<file path="config.mk">
export PLATFORM = asap7
export DESIGN_NAME = fir_output_stage
export DESIGN_NICKNAME = d
export VERILOG_FILES = /design/src/rtl/fir_pkg.sv /design/src/rtl/fir_output_stage_fifo.sv /design/src/rtl/fir_output_stage.sv
export SDC_FILE = /design/constraint.sdc
export NUM_CORES = 1
export LEC_CHECK = 0
export BUFFER_PORTS_ARGS = -buffer_cell BUFx2_ASAP7_75t_R
export CAP_MARGIN = 25
export CELL_PAD_IN_SITES_DETAIL_PLACEMENT = 2
export CELL_PAD_IN_SITES_GLOBAL_PLACEMENT = 2
export CORE_MARGIN = 1
export CORE_UTILIZATION = 36
export CORNER = TC
export DETAILED_ROUTE_END_ITERATION = 12
export PLACE_DENSITY_LB_ADDON = 0.1
export SYNTH_ARGS = -nofsm -noshare
export SYNTH_HDL_FRONTEND = slang
export SYNTH_SLANG_ARGS = --single-unit
</file>
<file path="constraint.sdc">
# times in ps, capacitances in fF
create_clock -name clk -period 240 [get_ports clk]
set_input_delay 36 -clock clk [delete_from_list [all_inputs] [get_ports clk]]
set_output_delay 36 -clock clk [all_outputs]
set_load 0.5 [all_outputs]
</file>
<file path="src/rtl/fir_pkg.sv">
// Shared constants and the round/saturate helper for the FIR output stage.
package fir_pkg;

    // Widest signal the round/saturate helper works on.
    localparam int FIR_MAXW = 64;

    // Default configuration of the output stage.
    localparam int FIR_WIDTH_Y    = 32;
    localparam int FIR_WIDTH_O    = 16;
    localparam int FIR_SHIFT      = 15;
    localparam int FIR_NTAPS      = 8;
    localparam int FIR_FIFO_DEPTH = 4;

    // Half an output LSB, added before the arithmetic shift for round-half-up.
    function automatic logic [FIR_MAXW-1:0] fir_round_const(input int shift);
        if (shift > 0) begin
            return 64'd1 << (shift - 1);
        end else begin
            return 64'd0;
        end
    endfunction

    // Largest value representable in a signed output of width w.
    function automatic logic signed [FIR_MAXW-1:0] fir_out_max(input int w);
        return (64'sd1 <<< (w - 1)) - 64'sd1;
    endfunction

    // Smallest value representable in a signed output of width w.
    function automatic logic signed [FIR_MAXW-1:0] fir_out_min(input int w);
        return -fir_out_max(w) - 64'sd1;
    endfunction

    localparam logic [FIR_MAXW-1:0]        FIR_ROUND_C = fir_round_const(FIR_SHIFT);
    localparam logic signed [FIR_MAXW-1:0] FIR_OUT_MAX = fir_out_max(FIR_WIDTH_O);
    localparam logic signed [FIR_MAXW-1:0] FIR_OUT_MIN = fir_out_min(FIR_WIDTH_O);

    // Scale an already-rounded, sign-extended value and clamp it to width_o bits.
    // The caller truncates the result to width_o; sat reports whether a clamp hit.
    function automatic logic signed [FIR_MAXW-1:0] fir_round_sat(
        input  logic signed [FIR_MAXW-1:0] r,
        input  int                         shift,
        input  int                         width_o,
        output logic                       sat
    );
        logic signed [FIR_MAXW-1:0] q;
        logic signed [FIR_MAXW-1:0] hi;
        logic signed [FIR_MAXW-1:0] lo;
        q  = r >>> shift;
        hi = fir_out_max(width_o);
        lo = fir_out_min(width_o);
        if (q > hi) begin
            sat = 1'b1;
            return hi;
        end else if (q < lo) begin
            sat = 1'b1;
            return lo;
        end else begin
            sat = 1'b0;
            return q;
        end
    endfunction

endpackage

</file>
<file path="src/rtl/fir_output_stage_fifo.sv">
// Synchronous FIFO with first-word fall-through read port.
// Pointers carry one extra wrap bit so full and empty come from a plain compare.
module fir_sync_fifo #(
    parameter int WIDTH = 16,
    parameter int DEPTH = 4
) (
    input  logic             clk,
    input  logic             rst,
    input  logic             push_i,
    input  logic [WIDTH-1:0] din_i,
    input  logic             pop_i,
    output logic [WIDTH-1:0] dout_o,
    output logic             valid_o,
    output logic             full_o
);

    localparam int AW = $clog2(DEPTH);

    logic [WIDTH-1:0] mem_q [DEPTH];
    logic [AW:0]      wr_q;
    logic [AW:0]      wr_d;
    logic [AW:0]      rd_q;
    logic [AW:0]      rd_d;
    logic             empty_s;
    logic             full_s;
    logic             do_push_s;
    logic             do_pop_s;

    // Pointer compare, push/pop qualification and the fall-through read port.
    always_comb begin
        empty_s   = (wr_q == rd_q);
        full_s    = (wr_q[AW] != rd_q[AW]) && (wr_q[AW-1:0] == rd_q[AW-1:0]);
        do_pop_s  = pop_i & ~empty_s;
        // A full FIFO still takes a push when the head leaves in the same cycle.
        do_push_s = push_i & (~full_s | do_pop_s);
        wr_d      = do_push_s ? (wr_q + {{AW{1'b0}}, 1'b1}) : wr_q;
        rd_d      = do_pop_s  ? (rd_q + {{AW{1'b0}}, 1'b1}) : rd_q;
        if (empty_s) begin
            dout_o = {WIDTH{1'b0}};
        end else begin
            dout_o = mem_q[rd_q[AW-1:0]];
        end
        valid_o = ~empty_s;
        full_o  = full_s;
    end

    // Pointer registers; reset empties the FIFO.
    always_ff @(posedge clk) begin
        if (!rst) begin
            wr_q <= {(AW+1){1'b0}};
            rd_q <= {(AW+1){1'b0}};
        end else begin
            wr_q <= wr_d;
            rd_q <= rd_d;
        end
    end

    // Storage array; contents are only visible through the pointers.
    always_ff @(posedge clk) begin
        if (do_push_s) begin
            mem_q[wr_q[AW-1:0]] <= din_i;
        end
    end

endmodule

</file>
<file path="src/rtl/fir_output_stage.sv">
// FIR output stage: discards chain-fill samples, rounds/scales/saturates the
// last tap's accumulator, buffers results and keeps sticky status flags.
module fir_output_stage
    import fir_pkg::*;
#(
    parameter int WIDTH_Y    = FIR_WIDTH_Y,
    parameter int WIDTH_O    = FIR_WIDTH_O,
    parameter int SHIFT      = FIR_SHIFT,
    parameter int NTAPS      = FIR_NTAPS,
    parameter int FIFO_DEPTH = FIR_FIFO_DEPTH
) (
    input  logic               clk,
    input  logic               rst,
    input  logic               ena,
    input  logic [WIDTH_Y-1:0] y_in,
    input  logic               clr_flags,
    output logic [WIDTH_O-1:0] out_data,
    output logic               out_valid,
    input  logic               out_ready,
    output logic               fifo_full,
    output logic               sat_sticky,
    output logic               drop_sticky
);

    localparam int                  CNT_W      = (NTAPS > 1) ? $clog2(NTAPS) : 1;
    localparam logic [CNT_W-1:0]    FILL_LAST  = CNT_W'(NTAPS - 1);
    localparam logic [FIR_MAXW-1:0] ROUND_C_W  = fir_round_const(SHIFT);
    localparam logic [WIDTH_Y:0]    ROUND_C    = ROUND_C_W[WIDTH_Y:0];

    logic [CNT_W-1:0]           fill_q;
    logic [CNT_W-1:0]           fill_d;
    logic                       primed_s;
    logic                       accept_s;
    logic signed [WIDTH_Y:0]    r1_q;
    logic signed [WIDTH_Y:0]    r1_d;
    logic                       v1_q;
    logic [WIDTH_O-1:0]         r2_q;
    logic [WIDTH_O-1:0]         r2_d;
    logic                       v2_q;
    logic signed [FIR_MAXW-1:0] r1_ext_s;
    logic                       sat_s;
    logic                       pop_s;
    logic                       drop_ev_s;
    logic                       sat_q;
    logic                       drop_q;

    // Priming, S1 rounding add and S2 scale/saturate next-state logic.
    always_comb begin
        primed_s = (fill_q == FILL_LAST);
        accept_s = ena & primed_s;
        if (ena && !primed_s) begin
            fill_d = fill_q + CNT_W'(1);
        end else begin
            fill_d = fill_q;
        end
        // One guard bit above the input keeps the rounding add from wrapping.
        r1_d     = {y_in[WIDTH_Y-1], y_in} + ROUND_C;
        r1_ext_s = {{(FIR_MAXW-WIDTH_Y-1){r1_q[WIDTH_Y]}}, r1_q};
        r2_d     = WIDTH_O'(fir_round_sat(r1_ext_s, SHIFT, WIDTH_O, sat_s));
        pop_s     = out_valid & out_ready;
        drop_ev_s = v2_q & fifo_full & ~pop_s;
    end

    // Fill counter, two pipeline stages and sticky flags (set beats clear).
    always_ff @(posedge clk) begin
        if (!rst) begin
            fill_q <= {CNT_W{1'b0}};
            r1_q   <= {(WIDTH_Y+1){1'b0}};
            v1_q   <= 1'b0;
            r2_q   <= {WIDTH_O{1'b0}};
            v2_q   <= 1'b0;
            sat_q  <= 1'b0;
            drop_q <= 1'b0;
        end else begin
            fill_q <= fill_d;
            v1_q   <= accept_s;
            if (accept_s) begin
                r1_q <= r1_d;
            end
            v2_q <= v1_q;
            if (v1_q) begin
                r2_q <= r2_d;
            end
            sat_q  <= (v1_q & sat_s) | (sat_q & ~clr_flags);
            drop_q <= drop_ev_s | (drop_q & ~clr_flags);
        end
    end

    assign sat_sticky  = sat_q;
    assign drop_sticky = drop_q;

    fir_sync_fifo #(
        .WIDTH (WIDTH_O),
        .DEPTH (FIFO_DEPTH)
    ) u_fifo (
        .clk     (clk),
        .rst     (rst),
        .push_i  (v2_q),
        .din_i   (r2_q),
        .pop_i   (out_ready),
        .dout_o  (out_data),
        .valid_o (out_valid),
        .full_o  (fifo_full)
    );

endmodule
</file>
==> metrics.md, run 1 <==
| Metric | Value |
|---|---|
| Run status | finished with violations |
| Failing checks | setup timing |
| Simple-Gate Fraction of Synth Area | 0.1923 |
| Min cycle time layout | approximately 320 ps |
| Most common cell after layout, fill and taps aside | DFFHQNx1 |
| Tcrit/Tclk final | 1.343 |
| Die Height | approximately 17 um |
| Clock latency on the worst-skew pair | about 80 ps |
| GRT Total Usage | 0.08172 |
| Largest net degree at the start of global routing | 38 |
| CP Max Fanout | 27 |
| RSZ-0062 raised after global routing | yes |
| Clock Skews | slightly below 5 ps |
| Static Leak | 108.2 nW |
| Setup slack after layout | -82.31 ps |
| Design area | just under 100 um2 |
| Nets | between 700 and 800 |
| Rows | 54 |
| Reg2reg setup slack | -30 ps |
| Clock Path Buffers | 2 |
| Most frequent cells in the layout | 112 x DFFHQNx1, 62 x INVx1, 55 x NAND2x1, 55 x AOI21x1, 54 x OA21x2 |
| Startpoint Class | register |
| CTS Buf Count | 17 |
| Slew @ Worst Pin | between 70 and 80 ps |
| Global-route wire length before repair | a little under 3 mm |
| Number of nets with antenna violations after routing | 0 |
| Die ar. | around 280 um2 |
| WP data arrival | approximately 290 ps |
| Worst-path clk slew | 13 ps |
| Synth warn | 1 |
| Mapped Area | 78.83 um2 |
| Final Hold Fails | 0 |
| Final core occ | 0.4499 |
| Syn Nets | between 600 and 700 |
| Number of global-route vias before repair | around 5700 |
| DR vias | roughly 5600 |
| WL per Instance | 2.236 um |
| Post-synthesis compound-gate area fraction | 0.2637 |
| Share of cells above drive strength 1 | 0.4095 |
| Synth top area cells | DFFHQNx1 42%, AOI21x1 8.1%, OA21x2 7.0% |
| Number of antenna diodes | 0 |
| CTS root buf | BUFx4 |
| Fmax | slightly above 3000 MHz |
| CP required | 204 ps |
| Area share of the largest cell type after synthesis | 0.4180 |
| Post-synthesis sequential area ratio | 0.4180 |
| Kind of critical path | reg2out |
| Residual DRC count | 0 |
| Die width | ~17 um |
| Slowest cell on the critical path | DFFHQNx2 |
| Starting density of the core | 0.3668 |
| Peak supply drop | 4.312 mV |
| Syn Area/Cell | ~0.13 um2 |
| Yosys cell types | 27 |
| Port bufs | 42 |
| Largest stage delay, worst path | 68 ps |
| XOR/XNOR Fraction of Synth Area | 0.04272 |
| Yosys reg bits | ~110 |
| Rel. slew slack | 0.7673 |
| CTS Sinks | 113 |
| Synthesized-area fraction occupied by adder cells | 0 |
| Final Max Tran Viols | 0 |
| DR pass1 iterations | 3 |
| CTS tree | built |
| GP Congestion | between 0.5 and 0.6 |
| Setup violations, final | 86 |
| Area growth, synth to finish | 22.66% |
| Global route overflow | 0 |
| DP HPWL | 1.287 mm |
| Worst hold slack | around 4.7 ps |
| Pre-CTS WS | -13.99 ps |
| Routed WL | 1.836 mm |
| Crit. End Element | primary output |
| Hold Path Class | in2reg |
| Iteration-0 DRC Markers | 93 |
| Placed cell areas | about 87 um2 |
| H-tree Lvls | 4 |
| Cells after Synth | 595 |
| Top Ports | 57 |
| PwrDens | between 10000 and 15000 nW/um2 |
| Via/cell ratio | 6.788 |
| Main combinational cell family by area after synthesis | compound AO/OA/AOI/OAI gates |
| Critical path, cell by cell | BUFx10 > OA211x2 > OA21x2 > BUFx3 |
| Post-synth top area cell | DFFHQNx1 |
| Max_cap viols | 0 |
| Core Footprint | 214.9 um2 |
==> registers in the layout, indices dropped and copies added, names as in the netlist, named ones only <==
name,cells
drop_sticky,1
sat_sticky,1
v2_q,1
v1_q,1
u_fifo.rd_q,3
r2_q,16
r1_q,18
u_fifo.wr_q,3
u_fifo.mem_q,64
fill_q,3
==> synth_stat cells <==
master    instances
AND2x2            7
AND3x1           49
AND4x1            6
AND5x1            4
AO21x1           16
AO32x1           16
AOI211x1          4
AOI21x1          55
BUFx12f           1
BUFx2            36
BUFx3             6
BUFx6f            3
DFFHQNx1        113
INVx1            62
NAND2x1          56
NAND2x2           2
NOR2x1            6
NOR2x2            2
OA211x2          36
OA21x2           54
OA31x2            2
OAI21x1           1
OAI22x1           1
OR3x1            34
OR4x1             2
XNOR2x2          17
XOR2x2            4
==> kinds of logic after synthesis <==
kind of cell | Yosys count
flops | 113
buf+inv | 108
simple gates | 168
xor+xnor | 21
compound gates | 185
==> path summary, 6_finish.rpt <==
check | cells after the start | endpoint | start
worst max-delay path | 4 | out_data[9] | register
worst max register to register | 7 | u_fifo.mem_q[0][12] | u_fifo.wr_q[2]
worst min register to register | 1 | u_fifo.mem_q[1][15] | u_fifo.mem_q[1][15]
worst min-delay path | 4 | r1_q[28] | y_in[28]
==> repair_timing <==
| action | CTS | global route |
|---|---|---|
| hold buffers | 20 | 4 |
| gates resized for setup | 48 | 7 |
| setup endpoints to repair | 81 | 86 |
| endpoints found under the hold margin | 21 | 4 |
| setup buffers | 9 | 4 |
| pin swaps | 42 | 10 |
| cloned | 6 | 1 |
==> critical path: cells and delay by family, from the launching register on <==
family | cells | cell delay, ps
AOI/OAI and AO/OA | 2 | 70
DFF | 1 | 68
buffers and inverters | 2 | 53
==> routing by layer <==
| layer | GRT usage | routed length [um] | vias up |
|---|---|---|---|
| M7 | 0 | 0 | - |
| M6 | 0 | 0 | 0 |
| M5 | 0.01801 | 25 | 0 |
| M4 | 0.02336 | 90 | 28 |
| M3 | 0.1732 | 958 | 153 |
| M2 | 0.1806 | 762 | 3121 |
| M1 | - | - | 2271 |
==> final cells by class <==
| type | count | area (um2) |
|---|---|---|
| Fill cell | 1331 | 118.2 |
| Multi-Input combinational cell | 374 | 39.41 |
| Sequential cell | 113 | 32.97 |
| Timing Repair Buffer | 134 | 13.38 |
| Clock buffer | 28 | 4.928 |
| Tap cell | 108 | 3.149 |
| Inverter | 62 | 2.712 |
| Clock inverter | 2 | 0.1458 |
==> power breakdown <==
group / total [mW] / switching (mW) / leakage (nW) / internal (mW)
Clock: 0.634 / 0.225 / 7.23 / 0.410
Sequential: 0.576 / 0.00620 / 24.8 / 0.570
Combinational: 0.0587 / 0.0251 / 76.1 / 0.0335
==> per-stage QoR <==
step / TNS (ps) / cells / power [mW]
floorplan: -332.4 / 595 / 0.6283
global placement: -348.3 / 751 / 0.6430
detailed placement: -449.5 / 751 / 0.6443
CTS: -2346 / 816 / 1.276
global route: -3254 / 821 / 1.299
finish: -2676 / 821 / 1.269
(Power assumes the default switching activity.)
==> run 2: changes to the inputs <==
--- a/config.mk
+++ b/config.mk
@@ -5,6 +5,7 @@
 export SDC_FILE = /design/constraint.sdc
 export NUM_CORES = 1
 export LEC_CHECK = 0
+export ABC_AREA = 1
 export BUFFER_PORTS_ARGS = -buffer_cell BUFx2_ASAP7_75t_R
 export CAP_MARGIN = 25
 export CELL_PAD_IN_SITES_DETAIL_PLACEMENT = 2
==> run 2 against run 1 <==
  * Sequential power is 3% lower
  * Maximum frequency shrank 2.9%
  * Clock skew is 2.7 ps higher
  * Final cell count up 21%
  * First-iteration DRC count up 2.2%
  * Global-route usage is 0.11 points higher
  * Cell area rose by 21%
  * Highest routed layer unchanged
  * Largest power group unchanged
  * Via count rose by 16%
  * Critical path depth is 2 higher
  * Setup slack got worse by 9.6 ps
  * Critical path type unchanged
  * The flow still finishes with violations (setup timing)
==> metrics.md, run 2 <==
| Metric | Value |
|---|---|
| Peak supply drop | 5.141 mV (+19%) |
| Global route overflow | 0 (unchanged) |
| Rel. slew slack | 0.6713 (-0.09609) |
| Number of global-route vias before repair | 6852 (+21%) |
| CTS root buf | BUFx4 |
| Kind of critical path | reg2out |
| Synth warn | 1 (unchanged) |
| Starting density of the core | 0.3669 (about the same) |
| Failing checks | setup timing |
| CTS Sinks | 113 (unchanged) |
| Worst hold slack | 2.590 ps (-2.085 ps) |
| Yosys reg bits | 113 (unchanged) |
| GRT Total Usage | 0.08277 (+0.001053) |
| Min cycle time layout | 332.0 ps (+9.648 ps) |
| XOR/XNOR Fraction of Synth Area | 0.02549 (-0.01723) |
| Syn Nets | 782 (+24%) |
| Post-synth top area cell | DFFHQNx1 |
| Max FFs per register | 64 (unchanged) |
| Rows | 59 (+9.3%) |
| Die width | 18.19 um (+8.3%) |
| Static Leak | 128.1 nW (+18%) |
| Post-Place Cells | 906 (+21%) |
| Area share of the largest cell type after synthesis | 0.3492 (-0.06878) |
| Main combinational cell family by area after synthesis | simple AND/OR/NAND/NOR gates |
| Mapped Area | 94.36 um2 (+20%) |
| Commonest cells in the netlist | 116 x INVx1, 113 x DFFHQNx1, 113 x NAND2x1 |
| Cells after Synth | 745 (+25%) |
| Worst-path clk slew | 15 ps (+2 ps) |
| CTS tree | built |
| Global-route wire length before repair | 3.438 mm (+18%) |
| Most frequent cell after synthesis | INVx1 |
| CTS Buf Count | 17 (unchanged) |
| Asr flop ratio synth | 0 (unchanged) |
| H-tree Lvls | 4 (unchanged) |
| Design area | 117.1 um2 (+21%) |
| Startpoint Class | register |
| DR vias | 6480 (+16%) |
| WP data arrival | 296 ps (+10 ps) |
| Setup slack after layout | -91.96 ps (-9.648 ps) |
| Synth top area cells | DFFHQNx1 35%, NAND3x1 11%, NAND2x1 10% |
| CP required | 204 ps (about the same) |
| Number of antenna diodes | 0 (unchanged) |
| Max_cap viols | 0 (unchanged) |
| GP Congestion | 0.5282 (-1.6%) |
| Syn Area/Cell | 0.1267 um2 (-4.4%) |
| Run status | finished with violations |
| Slew @ Worst Pin | 105.2 ps (+30.75 ps) |
| Fmax | 3012 MHz (-2.9%) |
| Port bufs | 42 (unchanged) |
| Clock Skews | 7.641 ps (+2.710 ps) |
| Core Footprint | 257.2 um2 (+20%) |
| Synthesized-area fraction occupied by adder cells | 0 (unchanged) |
| DP HPWL | 1.466 mm (+14%) |
| Simple-Gate Fraction of Synth Area | 0.2687 (+0.07635) |
| Power Total | 1.467 mW (+16%) |
| DR pass1 iterations | 4 (+1) |
| Clock Path Buffers | 2 (unchanged) |
| Via/cell ratio | 6.545 (-3.6%) |
| Final Max Tran Viols | 0 (unchanged) |
| Area growth, synth to finish | 24.13% |
| Top Ports | 57 (unchanged) |
| Post-Layout Cell Count | 990 (+21%) |
| Clock latency on the worst-skew pair | 86 ps (+4 ps) |
| Final core occ | 0.4554 (+0.005545) |
| Post-synthesis compound-gate area fraction | 0.2554 (-0.008324) |
| Residual DRC count | 0 (unchanged) |
| RSZ-0062 raised after global routing | yes |
| Tcrit/Tclk final | 1.383 (+0.04020) |
| CP Max Fanout | 8 (-70%) |
| Number of nets with antenna violations after routing | 0 (unchanged) |
| Largest net degree at the start of global routing | 33 (-13%) |
| Hold Path Class | in2reg |
| Crit. End Element | primary output |
| Most frequent cells in the layout | 113 x DFFHQNx1, 112 x INVx1, 109 x NAND2x1 |
| Yosys cell types | 28 (+3.7%) |
| WL per Instance | 2.165 um (-3.2%) |
| Iteration-0 DRC Markers | 95 (+2.2%) |
| Final Hold Fails | 0 (unchanged) |
| Share of cells above drive strength 1 | 0.3475 (-0.06206) |
| Routed WL | 2.143 mm (+17%) |
| Setup violations, final | 90 (+4.7%) |
| PwrDens | 12520 nW/um2 (-4.6%) |
| Placed cell areas | 102.3 um2 (+18%) |
| Post-synthesis sequential area ratio | 0.3492 (-0.06878) |
| Nets | 896 (+21%) |
| Synth Flop Type | DFFHQNx1 |
| Most common cell after layout, fill and taps aside | DFFHQNx1 |
| Die Height | 18.19 um (+8.3%) |
| Die ar. | 330.8 um2 (+17%) |
## run 2: cell types whose count changed in the layout (fill, tap and decap cells not counted), sizes merged, moves of 6 or more
cell / delta
XNOR2: -8
OR3: -33
BUF: +6
OA21: +31
NAND3: +66
NOR2: +27
NAND2: +55
OA211: -34
AND3: -46
OAI21: +67
INV: +60
AOI21: -26
## run 2: per-layer routing
| layer | up-vias | global-route usage | routed length [um] |
|---|---|---|---|
| M2 | 3690 | 0.1725 | 879 |
| M1 | 2637 | - | - |
| M5 | 0 | 0.01867 | 33 |
| M3 | 119 | 0.1883 | 1160 |
| M6 | 0 | 0 | 0 |
| M7 | - | 0 | 0 |
| M4 | 34 | 0.01865 | 70 |
## run 2: final timing paths
check                 startpoint                   to  slack (ps)  cells after the start
setup / recovery  u_fifo.wr_q[0]          out_data[6]         -92                      6
setup reg to reg  u_fifo.wr_q[2]  u_fifo.mem_q[1][12]         -65                     11
hold / removal          y_in[31]             r1_q[31]           3                      5
hold reg to reg         r1_q[16]             r1_q[16]          61                      1
## run 2: layout make-up
type / instances / area [um2]
multi-input combinational: 467 / 52.81
timing repair buffer: 143 / 15.69
sequential: 113 / 32.95
inverter: 117 / 5.190
clock inverter: 7 / 0.7436
tap: 118 / 3.441
clock buffer: 25 / 6.313
fill: 1621 / 140.1
## run 2: logic make-up after synthesis
logic type,after synthesis
AOI/OAI and AO/OA,222
xor gates and xnor gates,15
buffers and inverters,165
DFF,113
and+or+nand+nor,230
## run 2: stage by stage
| stage | setup WS (ps) | TNS [ps] |
|---|---|---|
| floorplan | -18.88 | -944.2 |
| global placement | -14.60 | -745.5 |
| detailed placement | -22.77 | -1183 |
| CTS | -93.55 | -5108 |
| global route | -105.4 | -6223 |
| finish | -91.96 | -5295 |
## run 2: power breakdown
group	total, mW	switching [mW]	internal [mW]
Sequential	0.561	0.000402	0.561
Combinational	0.0420	0.0214	0.0205
Clock	0.863	0.280	0.583
## run 2: critical path, stage by stage, from the launching register on
cell and delay [ps]:
DFFHQNx1 57, XOR2x2 47, NOR2x2 18, NAND2x2 20
BUFx6f 24, OA21x2 25, BUFx3 17
## run 2: timing repair
action / CTS / global route
gates cloned: 6 / 0
hold buffers: 28 / 1
gates resized for setup: 53 / 16
hold endpoints to repair: 24 / 1
setup buffers: 9 / 10
pin swaps: 21 / 7
endpoints found under the setup margin: 88 / 90
